## src/rtl/router_pkg.sv

```systemverilog
// Shared types and constants for the router output-side buffers.
// Header byte layout: [7:2] payload length, [1:0] destination address.
package router_pkg;

    localparam int DATA_W          = 8;
    localparam int HDR_LEN_MSB     = 7;
    localparam int HDR_LEN_LSB     = 2;
    localparam int HDR_ADDR_MSB    = 1;
    localparam int HDR_ADDR_LSB    = 0;
    localparam int PKT_CNT_W       = 7;
    localparam int DEFAULT_TIMEOUT = 30;

    typedef struct packed {
        logic              lfd;
        logic [DATA_W-1:0] data;
    } fifo_entry_t;

    // Bytes still to come after a header: payload length plus the parity byte.
    function automatic logic [PKT_CNT_W-1:0] hdr_pkt_len(input logic [DATA_W-1:0] hdr);
        return {1'b0, hdr[HDR_LEN_MSB:HDR_LEN_LSB]} + PKT_CNT_W'(1);
    endfunction

endpackage

```

## src/rtl/router_out_timer.sv

```systemverilog
// Counts consecutive cycles of valid-but-unread data; flush is combinational on the
// expiring edge, soft_reset is its registered one-cycle echo. No backpressure.
module router_out_timer
    import router_pkg::*;
#(
    parameter int TIMEOUT = DEFAULT_TIMEOUT
) (
    input  logic clock,
    input  logic resetn,
    input  logic vld_out,
    input  logic read_enb,
    output logic flush,
    output logic soft_reset
);

    localparam int TW = (TIMEOUT > 2) ? $clog2(TIMEOUT) : 1;
    localparam logic [TW-1:0] LAST = TW'(TIMEOUT - 1);

    logic [TW-1:0] timer_q, timer_d;
    logic          soft_reset_q;
    logic          stall;

    assign stall = vld_out & ~read_enb;
    assign flush = stall && (timer_q == LAST);

    always_comb begin
        timer_d = '0;
        if (stall && !flush) begin
            timer_d = timer_q + TW'(1);
        end
    end

    always_ff @(posedge clock or negedge resetn) begin
        if (!resetn) begin
            timer_q      <= '0;
            soft_reset_q <= 1'b0;
        end else begin
            timer_q      <= timer_d;
            soft_reset_q <= flush;
        end
    end

    assign soft_reset = soft_reset_q;

endmodule

```

## src/rtl/router_out_fifo.sv

```systemverilog
// Per-destination byte FIFO with header tags and packet-end marking; read data 1 cycle after
// the accepting edge. Writes dropped while full or on a timeout flush; reads ignored while empty.
module router_out_fifo
    import router_pkg::*;
#(
    parameter int DEPTH   = 16,
    parameter int TIMEOUT = DEFAULT_TIMEOUT
) (
    input  logic              clock,
    input  logic              resetn,
    input  logic              write_enb,
    input  logic [DATA_W-1:0] data_in,
    input  logic              lfd_state,
    input  logic              read_enb,
    output logic [DATA_W-1:0] data_out,
    output logic              data_last,
    output logic              vld_out,
    output logic              full,
    output logic              empty,
    output logic              soft_reset
);

    localparam int AW = $clog2(DEPTH);

    fifo_entry_t           mem_q [DEPTH];
    fifo_entry_t           rd_entry;
    logic [AW:0]           wr_ptr_q, wr_ptr_d, rd_ptr_q, rd_ptr_d;
    logic [PKT_CNT_W-1:0]  pkt_cnt_q, pkt_cnt_d;
    logic [DATA_W-1:0]     data_out_q, data_out_d;
    logic                  data_last_q, data_last_d;
    logic                  flush, wr_acc, rd_acc;

    assign empty    = (wr_ptr_q == rd_ptr_q);
    assign full     = (wr_ptr_q[AW] != rd_ptr_q[AW]) && (wr_ptr_q[AW-1:0] == rd_ptr_q[AW-1:0]);
    assign vld_out  = ~empty;
    assign wr_acc   = write_enb && !full && !flush;
    assign rd_acc   = read_enb && !empty;
    assign rd_entry = mem_q[rd_ptr_q[AW-1:0]];

    router_out_timer #(.TIMEOUT(TIMEOUT)) u_timer (
        .clock      (clock),
        .resetn     (resetn),
        .vld_out    (vld_out),
        .read_enb   (read_enb),
        .flush      (flush),
        .soft_reset (soft_reset)
    );

    always_comb begin
        wr_ptr_d    = wr_ptr_q;
        rd_ptr_d    = rd_ptr_q;
        pkt_cnt_d   = pkt_cnt_q;
        data_out_d  = data_out_q;
        data_last_d = data_last_q;
        if (flush) begin
            wr_ptr_d    = '0;
            rd_ptr_d    = '0;
            pkt_cnt_d   = '0;
            data_out_d  = '0;
            data_last_d = 1'b0;
        end else begin
            if (wr_acc) begin
                wr_ptr_d = wr_ptr_q + (AW+1)'(1);
            end
            if (rd_acc) begin
                rd_ptr_d    = rd_ptr_q + (AW+1)'(1);
                data_out_d  = rd_entry.data;
                data_last_d = 1'b0;
                if (rd_entry.lfd) begin
                    pkt_cnt_d = hdr_pkt_len(rd_entry.data);
                end else if (pkt_cnt_q != '0) begin
                    // Orphan bytes (count already zero) pass through unmarked.
                    pkt_cnt_d   = pkt_cnt_q - PKT_CNT_W'(1);
                    data_last_d = (pkt_cnt_q == PKT_CNT_W'(1));
                end
            end
        end
    end

    always_ff @(posedge clock or negedge resetn) begin
        if (!resetn) begin
            wr_ptr_q    <= '0;
            rd_ptr_q    <= '0;
            pkt_cnt_q   <= '0;
            data_out_q  <= '0;
            data_last_q <= 1'b0;
        end else begin
            wr_ptr_q    <= wr_ptr_d;
            rd_ptr_q    <= rd_ptr_d;
            pkt_cnt_q   <= pkt_cnt_d;
            data_out_q  <= data_out_d;
            data_last_q <= data_last_d;
        end
    end

    always_ff @(posedge clock) begin
        if (wr_acc) begin
            mem_q[wr_ptr_q[AW-1:0]] <= '{lfd: lfd_state, data: data_in};
        end
    end

    assign data_out  = data_out_q;
    assign data_last = data_last_q;

endmodule

```

## config.mk

```make
export PLATFORM = asap7
export DESIGN_NAME = router_out_fifo
export DESIGN_NICKNAME = d
export VERILOG_FILES = /design/src/rtl/router_pkg.sv /design/src/rtl/router_out_timer.sv /design/src/rtl/router_out_fifo.sv
export SDC_FILE = /design/constraint.sdc
export NUM_CORES = 1
export LEC_CHECK = 0
export BUFFER_PORTS_ARGS = -buffer_cell BUFx2_ASAP7_75t_R
export CORE_MARGIN = 1
export CORE_UTILIZATION = 60
export CORNER = TC
export CTS_CLUSTER_DIAMETER = 5
export DETAILED_ROUTE_END_ITERATION = 10
export PLACE_DENSITY = 0.79
export SLEW_MARGIN = 20
export SYNTH_ARGS = -nofsm -noshare
export SYNTH_HDL_FRONTEND = slang
export SYNTH_SLANG_ARGS = --single-unit
```

## constraint.sdc

```tcl
# times in ps, capacitances in fF
create_clock -name clock -period 440 [get_ports clock]
set_input_delay 44 -clock clock [delete_from_list [all_inputs] [get_ports clock]]
set_output_delay 44 -clock clock [all_outputs]
set_load 2 [all_outputs]
```

# Word level (Yosys, flattened, before mapping)
# Memory sizes are Yosys's and may differ from the RTL's.
# Index checks and enable logic that the tools add are counted.
totals:
  regBits: 32
  latchBits: 0
  ram_bits: 144
  romBits: 0
  elab_cells: 52
  mem_count: 1
op_classes:
  addsub: 5
  mul: 0
  div_mod_pow: 0
  magnitude_cmp: 0
  eq_ne: 5
  shift: 0
  n_mux: 17
  bitwise: 3
  reduce_logical: 14
mem_list:
  columns: ["memory", "words", "width", "rd", "rd_ports_with_merged_regs", "wr", "line", "text"]
  rows:
  - ["mem_q", 16, 9, 1, 0, 1, "router_out_fifo.sv:25", "fifo_entry_t mem_q [DEPTH];"]
op_table:
  columns: ["op", "count"]
  rows:
  - ["7-bit two-way mux", 4]
  - ["5-bit two-way mux", 5]
  - ["8-bit two-way mux", 2]
  - ["5-bit by 1-bit adder with 5-bit output, second input constant", 3]
  - ["6-bit by 1-bit adder with 7-bit output, second input constant", 1]
  - ["7-bit by 1-bit == test with 1-bit output, second input constant", 1]
  - ["7-bit nonzero test", 1]
  - ["7-bit by 1-bit subtractor with 7-bit output, second input constant", 1]
  - ["1-bit logical AND", 6]
  - ["1-bit two-way mux", 6]
  - ["5-bit == test", 1]
  - ["5-bit == test, second input constant", 1]
  - ["4-bit == test", 1]
  - ["2-bit nonzero test", 2]
  - ["1-bit zero test", 3]
  - ["3-bit nonzero test", 1]
  - ["1-bit NOT", 2]
  - ["2-bit AND reduction", 1]
  - ["1-bit AND", 1]
  - ["1-bit inequality test", 1]

# Depth between registers and ports, before layout
# Gate-level depths: netlist of run 1.
depth:
  word_depth: 8
  depth_mapped: 11
  mapped_depth_nobuf: 10

# Modules after synthesis
# Synthesis of run 1 repeated with hierarchy kept, for this count alone.
unflattened:
  hier_cells: 980
  area_unflattened_um2: 131.541
by_module_without_submodules:
  columns: ["mod", "n_inst", "cells_per_inst", "area_per_inst_um2", "seq_area_each_um2"]
  rows:
  - ["router_out_fifo", 1, 954, 127.356, 51.846]
  - ["router_out_timer", 1, 26, 4.184, 2.274]

# Worst setup path before layout of run 1
# No wires, ideal clock.
synth_path:
  path_kind: "reg-to-reg"
  startpoint: "reg rd_ptr_q[0]"
  endpoint: "reg pkt_cnt_q[5]"
  setup_ps: 20.9
  arrival_time_ps: 325.9
  t_required_ps: 419.1
  setup_slack_ps: 93.2
  stages_incl_launch_ff: 11
  n_path_buf: 2
  period_less_slack_ps: 346.8
  path_cell_list: "DFFASRHQNx1 BUFx6f BUFx6f AND2x2 AO21x1 AO22x1 OR3x1 AOI22x1 AND3x2 OR3x1 AO32x2"
synth_between:
  elab_chain_len: 6
  word_cells_on_any_way: 14
  classes_between: "1 x add/sub; 1 x eq/ne; 3 x mux; 2 x bitwise; 6 x reduce/logical; 1 x memory"
synth_lines:
  columns: ["item", "line", "text"]
  rows:
  - ["from (decl)", "router_out_fifo.sv:27", "logic [AW:0] wr_ptr_q, wr_ptr_d, rd_ptr_q, rd_ptr_d;"]
  - ["from (signal assigned)", "router_out_fifo.sv:89", "rd_ptr_q <= rd_ptr_d;"]
  - ["parallel branches: the longest is 6 deep, another holds memory 16 x 9 bit", null, null]
  - ["to (signal assigned)", "router_out_fifo.sv:90", "pkt_cnt_q <= pkt_cnt_d;"]
  - ["to (decl)", "router_out_fifo.sv:28", "logic [PKT_CNT_W-1:0] pkt_cnt_q, pkt_cnt_d;"]
# Several ways; the timed one is not identified. The select of a mux whose other input is x is not followed.
# A chain may end at the register's enable or synchronous reset.

# Worst setup path after layout of run 1
# Same ends and word-level chain as after synthesis.

==> results of run 1 <==
-- metrics by stage --
stage	worst slack (ps)	hold WS, ps	instance area (um2)	total power, mW
global placement	46.2	61.8	129	2.41
CTS	39.7	2.98	136	2.87
finish	30.4	2.35	136	2.88
global route	15.7	2.14	136	2.96
detailed placement	42.0	62.2	129	2.42
floorplan	93.2	22.8	129	2.31
-- layer usage --
metal  vias up  track usage
M4          35       0.0221
M6           0            0
M2        4660        0.259
M5           0       0.0157
M1        3209            -
M7           -            0
M3         451        0.223
-- power breakdown --
group / internal (mW) / total, mW / switching [mW]
Sequential: 0.877 / 1.05 / 0.176
Combinational: 0.743 / 1.36 / 0.617
Clock: 0.277 / 0.463 / 0.186
-- cell families after synthesis --
logic type	synth area share
AOI/OAI and AO/OA	0.242
DFF	0.423
other	0.000342
and+or+nand+nor	0.231
buffers and inverters	0.0756
xor gates and xnor gates	0.0282
-- sequential cells by signal, indices dropped and copies added (netlist names) --
| register | cells |
|---|---|
| u_timer.timer_q | 5 |
| wr_ptr_q | 5 |
| u_timer.soft_reset | 1 |
| pkt_cnt_q | 7 |
| mem_q | 144 |
| data_last | 1 |
| data_out | 8 |
| rd_ptr_q | 5 |
-- what timing repair did --
item,4_1_cts,5_1_grt
setup buffers,0,0
endpoints found under the hold margin,36,0
hold buffers,4,0
-- worst min-delay path, cell delays in order --
cell,delay [ps]
BUFx2_ASAP7_75t_R,13
BUFx2_ASAP7_75t_R,16
BUFx2_ASAP7_75t_R,45
-- final timing paths --
kind | startpoint | to | slack (ps) | cells past startpoint
max | rd_ptr_q[0] | pkt_cnt_q[5] | 30 | 9
min | resetn | data_out[5] | 2 | 3
max reg2reg | rd_ptr_q[0] | pkt_cnt_q[5] | 30 | 9
min reg2reg | data_out[2] | data_out[2] | 62 | 1
max in group asynchronous | resetn | rd_ptr_q[2] | 356 | 4
min in group clock | data_in[4] | mem_q[11][4] | 6 | 2
-- layout by cell type, fill, tap and decap left out, types with 5 or more instances in the layout --
master	count
XOR2x2_ASAP7_75t_R	8
AND2x2_ASAP7_75t_R	41
OR3x1_ASAP7_75t_R	28
NAND2x1_ASAP7_75t_R	183
AO32x1_ASAP7_75t_R	6
OA21x2_ASAP7_75t_R	154
XNOR2x2_ASAP7_75t_R	9
NAND2x2_ASAP7_75t_R	12
TIEHIx1_ASAP7_75t_R	32
BUFx2_ASAP7_75t_R	30
AND3x1_ASAP7_75t_R	14
INVx1_ASAP7_75t_R	70
OA211x2_ASAP7_75t_R	43
OAI22x1_ASAP7_75t_R	5
DFFHQNx1_ASAP7_75t_R	144
OR4x1_ASAP7_75t_R	6
OAI21x1_ASAP7_75t_R	5
BUFx3_ASAP7_75t_R	12
AO22x1_ASAP7_75t_R	9
AO21x1_ASAP7_75t_R	64
BUFx10_ASAP7_75t_R	19
AND4x1_ASAP7_75t_R	6
OR2x2_ASAP7_75t_R	5
NOR2x1_ASAP7_75t_R	8
DFFASRHQNx1_ASAP7_75t_R	32
-- layout make-up --
| type | instances | area, um2 | share of cell area |
|---|---|---|---|
| timing repair buffer | 45 | 3.75 | 0.0275 |
| sequential | 176 | 54.1 | 0.397 |
| tap | 106 | 3.09 | 0.0227 |
| tie | 32 | 1.40 | 0.0103 |
| inverter | 73 | 3.28 | 0.0241 |
| clock inverter | 5 | 0.744 | 0.00546 |
| clock buffer | 27 | 5.72 | 0.0420 |
| multi-input combinational | 637 | 64.1 | 0.470 |
==> reports/results.txt, run 1 <==
The data arrival time of the critical path was 474 ps; the critical path buffer and inverter count was 1. In the synthesized netlist the dominant register cell turns out to be DFFHQNx1_ASAP7_75t_R. The tools report the sum of routed wire length over all layers as 2.42 mm. Highest cell delay on the worst timing path: 80 ps. The run gives 0 as the number of resized instances in the post-cts repair step. The clock tree synthesis step divided the H-tree into 4 levels. The kind of critical path is reg -> reg. The maximum net fanout on the critical path is 52. The min-delay analysis places its worst path in the category in -> async. Die outline width: 16.6 um. The logs give 0 for the final routed DRC violation total and 0 for the max-slew violation count. The synthesis warning total is 1, and the number of input and output port buffers inserted is 25.

The commonest cells after synthesis are NAND2x1_ASAP7_75t_R (183), OA21x2_ASAP7_75t_R (154), DFFHQNx1_ASAP7_75t_R (144). Once detail routing completed, the nets flagged for antenna violations numbered 0. The normalized max-slew margin is 0.619. The filler cells instantiated in the layout total 1035. The run gives 0.423 as the sequential-to-total area share from yosys stat. The run gives 87 ps as the source-to-sink clock delay at the later pin of the worst-skew pair.

Summed over all nets, wire length on M3 after detailed routing comes to 1.23 mm. For the final routed database, the setup TNS stands at 0 ps. Setup violations remaining at the end of the flow were counted as 0. In this run, the number of DRC markers left after iteration 0 of detailed routing was 210.

The endpoint kind of the worst setup timing path was a flop. Of all cell types, the one taking the most synthesized area is DFFHQNx1_ASAP7_75t_R. TritonCTS built the clock tree. The area growth from synthesis to layout is 6.46%. In the post-synthesis netlist, the biggest area contributors are DFFHQNx1_ASAP7_75t_R (33%), NAND2x1_ASAP7_75t_R (13%), OA21x2_ASAP7_75t_R (12%).

The share of cells above drive strength 1 was 0.370. Setup repair after global routing left no endpoint under its margin. The wire length of the first global-routing pass was 3.84 mm. After synthesis, the netlist uses 46 different library cells. The run finished with clean final reports.

The logs give 0.655 for the core utilization of the finished layout and 7434 for the number of global-route vias before repair. Critical path's most frequent cell: OR3x1_ASAP7_75t_R. The logs give 1.64 mm for the HPWL reported at the end of detailed placement and 505 ps for the data required time at the worst endpoint. The placed instance count came out at 1065. In this run, CTS created clock tree buffers numbering 17. Synthesis inferred 176 register bits. VDD sags by at most 5.89 mV. Clock tree synthesis found a total of 176 sinks.

In the detailed route, the total length drawn on M4 is 208 um. The initial core utilization is 0.615. The critical path goes through BUFx6f > AND2x2 > AO21x1 > AO22x1 > OR3x1 > AOI22x1 > AND3x2 > OR3x1 > AO32x2. The cell family with the largest share of critical-path delay is simple AND/OR/NAND/NOR gates. For the leakage power, the log shows 109 nW. After detailed routing, the average wire length per cell comes to 2.20 um.

The fraction of registers with async set/reset came out at 0.182. For this block, wires on M2 add up to 951 um. The die area was 276 um2; the vertical die dimension was 16.6 um. The final-report hold violation count was 0; the average instance area after synthesis was 0.135 um2. Dividing total power by cell area gives a power density of 21100 mW/mm2.

At the pin with the least slew margin, the transition time is 122 ps. In this run the cell area of the synthesized design comes to 128 um2. The tree is rooted in a BUFx4_ASAP7_75t_R.

The residual overflow from global routing was 0; the number of rows in the core area was 53. The total routing resource utilization after global routing was 0.107; the maximum number of pins on one net before global-route repair was 53. The routed design could run at a clock period as short as 410 ps. Slowest stage cell on the critical path: DFFASRHQNx1_ASAP7_75t_R. Clock-pin slew was measured on the worst setup and hold paths at 17 ps. The congestion estimate from routability-driven global placement came to 0.566. The logs give 0 for the total of max-cap violations and 2 for the number of buffers on the longest clock path.

The repair_antennas step left the layout with diodes totalling 0. Dividing the detail-routed via count by the number of cells gives 7.59. The most common cell in the synthesized netlist is NAND2x1_ASAP7_75t_R. STA classifies the critical path startpoint as a flop. For this design the top-level I/O count stands at 26. The final net count came out at 995. Signal routing reaches up to M5. For the total number of vias, the log shows 8355.

The post-route non-filler standard cell count is 1101. On the final layout, the worst clock skew is 6.47 ps. The maximum frequency from static timing analysis is 2440 MHz. The gate count after technology mapping was 950. The core region area is 208 um2, and the final critical-path share of the clock period is 0.931. The first-pass detailed-route iteration total is 4. The top-area cell type share of the netlist area works out to 0.328.
No activity file was read; power rests on OpenSTA's default activity.
==> inputs of run 2 (changes only) <==
==> constraint.sdc (replaced) <==
# times in ps, capacitances in fF
create_clock -name clock -period 440 [get_ports clock]
set_input_delay 88 -clock clock [delete_from_list [all_inputs] [get_ports clock]]
set_output_delay 88 -clock clock [all_outputs]
set_load 2 [all_outputs]
==> reports/results.txt, run 2 (same netlist as run 1, synthesis figures left out) <==
26 I/O pins were placed. Setup repair after global routing left no endpoint under its margin. The largest individual stage delay along the critical path comes from the cell DFFASRHQNx1_ASAP7_75t_R. The run gives 0 as the max-slew violation count. The finished cells cover 136 um2. The detail route stage leaves a number of antenna-violating nets equal to 0.

For the core utilization of the finished layout, the log shows 0.654. The shortest clock period the worst path allows after layout was 419 ps. The worst setup path is launched from a flop. Setup violations remaining at the end of the flow were counted as 0.

The total negative setup slack was 0 ps. For the total routing resource utilization after global routing, the log shows 0.107. The run gives 991 as the final net count. The worst register-to-register path ends at pkt_cnt_q[5].

Static timing analysis puts the maximum clock frequency at 2390 MHz. Across the VDD grid, the largest voltage drop is 5.87 mV. The tools report the data arrival time of the critical path as 483 ps.

The run gives 0.615 as the initial core utilization. The worst setup path is of the reg -> reg kind. Along the worst path, the maximum fanout reaches 52. For the setup skew after layout, the log shows 6.88 ps. The library cell used most frequently in the layout, excluding fill and tap cells, is NAND2x1_ASAP7_75t_R. The number of input and output port buffers inserted was 25. Compared with the post-synthesis result, the final layout area differs by 6.24%.

The initial DRC count is 204. The critical path's most frequent cell is OR3x1_ASAP7_75t_R. The run finished with clean final reports. The total number of vias came out at 8335. The number of setup buffers added after CTS is 0. Type of the most critical hold path: in -> async. The repair_antennas step left the layout with diodes totalling 0. Data on the critical path is required at its endpoint by 504 ps. After layout, the design draws a total of 2.87 mW. After clock tree synthesis, the clock-pin slew on the worst setup and hold paths is 17 ps. The tools report the area of placed instances as 129 um2.

The normalized max-slew margin was 0.540. The die outline width was 16.6 um. The logs give 87 ps for the source-to-sink clock delay at the later pin of the worst-skew pair and 21 ps for the register-to-register path setup slack. The core region is 208 um2. After detailed routing, the number of remaining DRC violations is 0.

The first global-routing pass estimated 3.82 mm of wire. Entering global routing, the biggest net connects 53 pins. After global routing the overflow that remains totals 0. In the layout the commonest cells are NAND2x1_ASAP7_75t_R (183), OA21x2_ASAP7_75t_R (154), DFFHQNx1_ASAP7_75t_R (144), INVx1_ASAP7_75t_R (70), AO21x1_ASAP7_75t_R (64). The worst-case reg-to-reg path depth was 9. Routability-driven placement finished with a final weighted congestion of 0.566. The number of clock buffers added by TritonCTS is 17.

The routed design uses 191 um of M4 wire. The tools report the HPWL reported at the end of detailed placement as 1.64 mm. The critical path buffer and inverter count was 1; the TritonCTS sink count was 176.

The largest single stage delay on the critical path is 81 ps. The cell family contributing the most delay on the critical path is simple AND/OR/NAND/NOR gates. The clock passes through at most 2 buffers. The first TritonRoute pass finished after 4 iterations. The initialized floorplan defines 53 standard-cell rows. TritonCTS built the clock tree.

The endpoint kind of the worst setup timing path was a flop. For the pin with the worst max-slew slack, the measured transition is 147 ps. Summed over all cells, the static leakage comes to 108 nW.

Measured along the y axis, the die boundary spans 16.6 um. For the number of global-route vias before repair, the log shows 7401. The critical path goes through BUFx6f > AND2x2 > AO21x1 > AO22x1 > OR3x1 > AOI22x1 > AND3x2 > OR3x1 > AO32x2. The source of the worst register-to-register timing path is rd_ptr_q[0]. The final critical-path share of the clock period works out to 0.951. The share of cells above drive strength 1 was 0.367. After detailed routing, the average wire length per cell comes to 2.20 um. The per-cell via count in the routed design was 7.60. The sum of routed wire length over all layers is 2.41 mm, and the power density of the placed cells is 21200 mW/mm2. The tree is rooted in a BUFx4_ASAP7_75t_R. Hold repair after CTS inserted 0 buffers. The register with the most flip-flops in the layout has 144 of them.

The floorplan step defined a die boundary enclosing 276 um2. After filler insertion, the fill cell instance count of the layout stands at 1035. Final-report hold violation count: 0.

The run gives 0 as the total of max-cap violations. Post-CTS repair changed the size of 0 cells. The wire length on M3 came out at 1.22 mm.

The H-tree was split into 4 levels. After detailed routing, the wire length on M2 is 969 um.
-- run 2: changes by cell type in the layout (fill, tap and decap cells not counted) --
cell,change
BUFx2_ASAP7_75t_R,-4
-- run 2: report_power, final --
group          internal (mW)  switching, mW  leakage (nW)  total [mW]
sequential             0.877          0.176          38.0        1.05
combinational          0.743          0.616          61.2        1.36
clock                  0.277          0.185          9.26       0.462
total                   1.90          0.978           108        2.87
-- run 2: how the worst max path moves through the flow --
| stage | startpoint | to | slack (ps) | depth (start not counted) |
|---|---|---|---|---|
| 2_1_floorplan | rd_ptr_q[0] | pkt_cnt_q[5] | 93 | 10 |
| 3_3_place_gp | rd_ptr_q[0] | pkt_cnt_q[5] | 46 | 9 |
| 3_5_place_dp | rd_ptr_q[0] | pkt_cnt_q[5] | 42 | 9 |
| 4_1_cts | rd_ptr_q[0] | pkt_cnt_q[5] | 40 | 9 |
| 5_1_grt | rd_ptr_q[0] | pkt_cnt_q[5] | 16 | 9 |
| 6_report | rd_ptr_q[0] | pkt_cnt_q[5] | 21 | 9 |
-- run 2: through the flow --
| step | worst slack (ps) | std cells | hold WS [ps] |
|---|---|---|---|
| 2_1_floorplan | 93.2 | 981 | 55.1 |
| 3_3_place_gp | 46.2 | 1065 | 61.8 |
| 3_5_place_dp | 42.0 | 1065 | 62.2 |
| 4_1_cts | 39.7 | 1097 | 24.2 |
| 5_1_grt | 15.7 | 1097 | 21.4 |
| 6_report | 21.5 | 1097 | 22.5 |
-- run 2: layout make-up --
class                           count  area, um2  area share
Tie cell                           32       1.40      0.0103
Clock inverter                      5      0.744     0.00547
Timing Repair Buffer               41       3.46      0.0254
Tap cell                          106       3.09      0.0227
Inverter                           73       3.28      0.0241
Clock buffer                       27       5.72      0.0421
Multi-Input combinational cell    637       64.1       0.472
Sequential cell                   176       54.1       0.398
-- run 2: per-layer routing --
layer	global-route usage	part of all wire	vias to the layer above
M1	-	-	3202
M2	0.258	0.40	4648
M3	0.222	0.51	452
M4	0.0218	0.079	33
M5	0.0157	0.011	0
M6	0	0	0
M7	0	0	-
==> inputs of run 3 (changes only) <==
--- a/config.mk
+++ b/config.mk
@@ -6,12 +6,14 @@
 export NUM_CORES = 1
 export LEC_CHECK = 0
 export BUFFER_PORTS_ARGS = -buffer_cell BUFx2_ASAP7_75t_R
+export CELL_PAD_IN_SITES_DETAIL_PLACEMENT = 1
+export CELL_PAD_IN_SITES_GLOBAL_PLACEMENT = 1
 export CORE_MARGIN = 1
-export CORE_UTILIZATION = 60
+export CORE_UTILIZATION = 51
 export CORNER = TC
 export CTS_CLUSTER_DIAMETER = 5
 export DETAILED_ROUTE_END_ITERATION = 10
-export PLACE_DENSITY = 0.79
+export PLACE_DENSITY_LB_ADDON = 0.1
 export SLEW_MARGIN = 20
 export SYNTH_ARGS = -nofsm -noshare
 export SYNTH_HDL_FRONTEND = slang
==> reports/results.txt, run 3 (same netlist as run 1, synthesis figures left out) <==
The flow ran to the end, and the final reports show no timing, DRC or antenna violations. The cell sitting at the root of the clock tree is a BUFx4_ASAP7_75t_R. The source of the worst register-to-register timing path is rd_ptr_q[0]. During placement, the flow inserted port buffers numbering 25. STA puts the critical path data arrival time at 485 ps. The HPWL reported at the end of detailed placement was 1.88 mm; the maximum frequency from static timing analysis was 2380 MHz. Entering global routing, the biggest net connects 33 pins. The max-slew violation count was 0; the total CTS buffers was 17. 26 I/O pins were placed. The number of antenna repair diodes is 0.

The worst setup path startpoint is rd_ptr_q[0]. At the worst endpoint, the required time is 504 ps. The detailed router placed 8360 vias in this run. The normalized max-slew margin was 0.516; the routed length per instance was 2.42 um. Wire segments on M3 add up to 1.42 mm in the final route. After detailed routing, the M4 layer carries 134 um of wire.

After routing the design area is 137 um2. The run gives 318 um2 as the die area. The critical path is of the reg -> reg type. Sum of routed wire length over all layers: 2.70 mm.

The logs give 58 for the number of rows in the core area and 0 for the number of resized instances in the post-cts repair step. The total routing resource utilization after global routing is 0.104. The placed instances occupy a cell area of 130 um2.

The initial core utilization is 0.518. In this run the power density over the cells is 20900 mW/mm2. The TritonCTS sink count was 176. The count of final setup violators came out at 0. Summed over all layers, the global routing overflow is 0. The first routing iteration left 150 violations.

For this design, the CTS-stage hold fixing added 0 buffers. The flip-flop count of the largest register, all copies and words added was 144. In the final routing, the length of wire on M2 measures 1.12 mm. The vertical die dimension is 17.8 um, and the number of antenna-violating nets in the routed design is 0. Counting the fill cells in the layout gives 1682. Shortest clock period the worst path allows after layout: 420 ps.

In this run the number of H-tree levels came out at 4. The share of cells above drive strength 1 came out at 0.371. In this run the worst path has a maximum fanout of 31. Final critical-path share of the clock period: 0.955. Across the routed clock network, the largest skew measured is 6.77 ps.

The tool flagged a number of max-cap violations equal to 0. TritonCTS built the clock tree. The logs give 6.23 mV for the worst vdd rail ir drop and 247 um2 for the core region area.

Compared with the post-synthesis result, the final layout area differs by 6.74%. The endpoint kind of the worst setup timing path was a flop. At the pin with the least slew margin, the transition time is 155 ps. In the layout the commonest cells are NAND2x1_ASAP7_75t_R (183), OA21x2_ASAP7_75t_R (154), DFFHQNx1_ASAP7_75t_R (144), INVx1_ASAP7_75t_R (70), AO21x1_ASAP7_75t_R (64).

The min-delay analysis places its worst path in the category in -> async. The number of buffers on the longest clock path was 2; the number of post-CTS setup repair buffers was 0. The number of global-route vias before repair is 8035. The floorplan step set the die width to 17.8 um. STA classifies the critical path startpoint as a flop.

Setup repair after global routing left no endpoint under its margin. The clock-pin slew on the worst setup and hold paths was 19 ps; the worst hold slack after final layout was 17.7 ps. Using the TritonRoute via totals, the vias-per-cell ratio works out to 7.51. The congestion estimate from routability-driven global placement came to 0.572. The source-to-sink clock delay at the later pin of the worst-skew pair came out at 87 ps. The logs give 0 ps for the total negative setup slack and 997 for the final net count.

For the wire length of the first global-routing pass, the log shows 4.23 mm. The run gives 20 ps as the register-to-register path setup slack. Leaving out fill and tap cells, the most frequent cell in the layout is NAND2x1_ASAP7_75t_R. The tools report the leakage power as 108 nW. The run gives 4 as the first-pass detailed-route iteration total. The run gives 0 as the final-report hold violation count. Final routed DRC violation total: 0.
run 3: area by class of cell:
cell class / instances / area, um2 / area share
Multi-Input combinational cell: 637 / 64.1 / 0.469
Sequential cell: 176 / 54.1 / 0.396
Clock buffer: 21 / 4.42 / 0.0324
Timing Repair Buffer: 47 / 3.92 / 0.0287
Tap cell: 116 / 3.38 / 0.0248
Inverter: 73 / 3.28 / 0.0240
Clock inverter: 11 / 1.92 / 0.0141
Tie cell: 32 / 1.40 / 0.0103
run 3: power by group:
part | internal [mW] | switching [mW]
combinational | 0.747 | 0.635
sequential | 0.877 | 0.175
clock | 0.225 | 0.194
total | 1.85 | 1.00
run 3: routing by layer:
| metal | vias up | GRT usage | share of wire |
|---|---|---|---|
| M7 | - | 0 | 0 |
| M4 | 28 | 0.0162 | 0.050 |
| M3 | 276 | 0.225 | 0.53 |
| M1 | 3212 | - | - |
| M2 | 4844 | 0.244 | 0.41 |
| M6 | 0 | 0 | 0 |
| M5 | 0 | 0.0162 | 0.010 |
run 3: metrics by stage:
step | instances | worst slack, ps | utilization | power (mW)
final | 1113 | 19.8 | 0.553 | 2.85
after global routing | 1113 | 15.5 | 0.553 | 2.95
after CTS | 1113 | 33.5 | 0.553 | 2.86
after detailed placement | 1081 | 38.0 | 0.527 | 2.44
after global placement | 1081 | 39.8 | 0.527 | 2.42
after floorplan | 981 | 93.2 | - | 2.31
run 3: critical path: stages (launching register included):
cell and delay, ps:
DFFASRHQNx1_ASAP7_75t_R 80, BUFx3_ASAP7_75t_R 37, BUFx6f_ASAP7_75t_R 29, AND2x2_ASAP7_75t_R 33
AO21x1_ASAP7_75t_R 21, AO22x1_ASAP7_75t_R 26, OR3x1_ASAP7_75t_R 37, AOI22x1_ASAP7_75t_R 26
AND3x2_ASAP7_75t_R 44, OR3x1_ASAP7_75t_R 20, AO32x2_ASAP7_75t_R 27
run 3: worst paths after layout:
kind,depth (start not counted),endpoint
max,10,pkt_cnt_q[5]
min,1,u_timer.soft_reset
max reg2reg,10,pkt_cnt_q[5]
min reg2reg,1,data_out[3]
max in group asynchronous,1,pkt_cnt_q[0]
min in group clock,2,data_out[6]
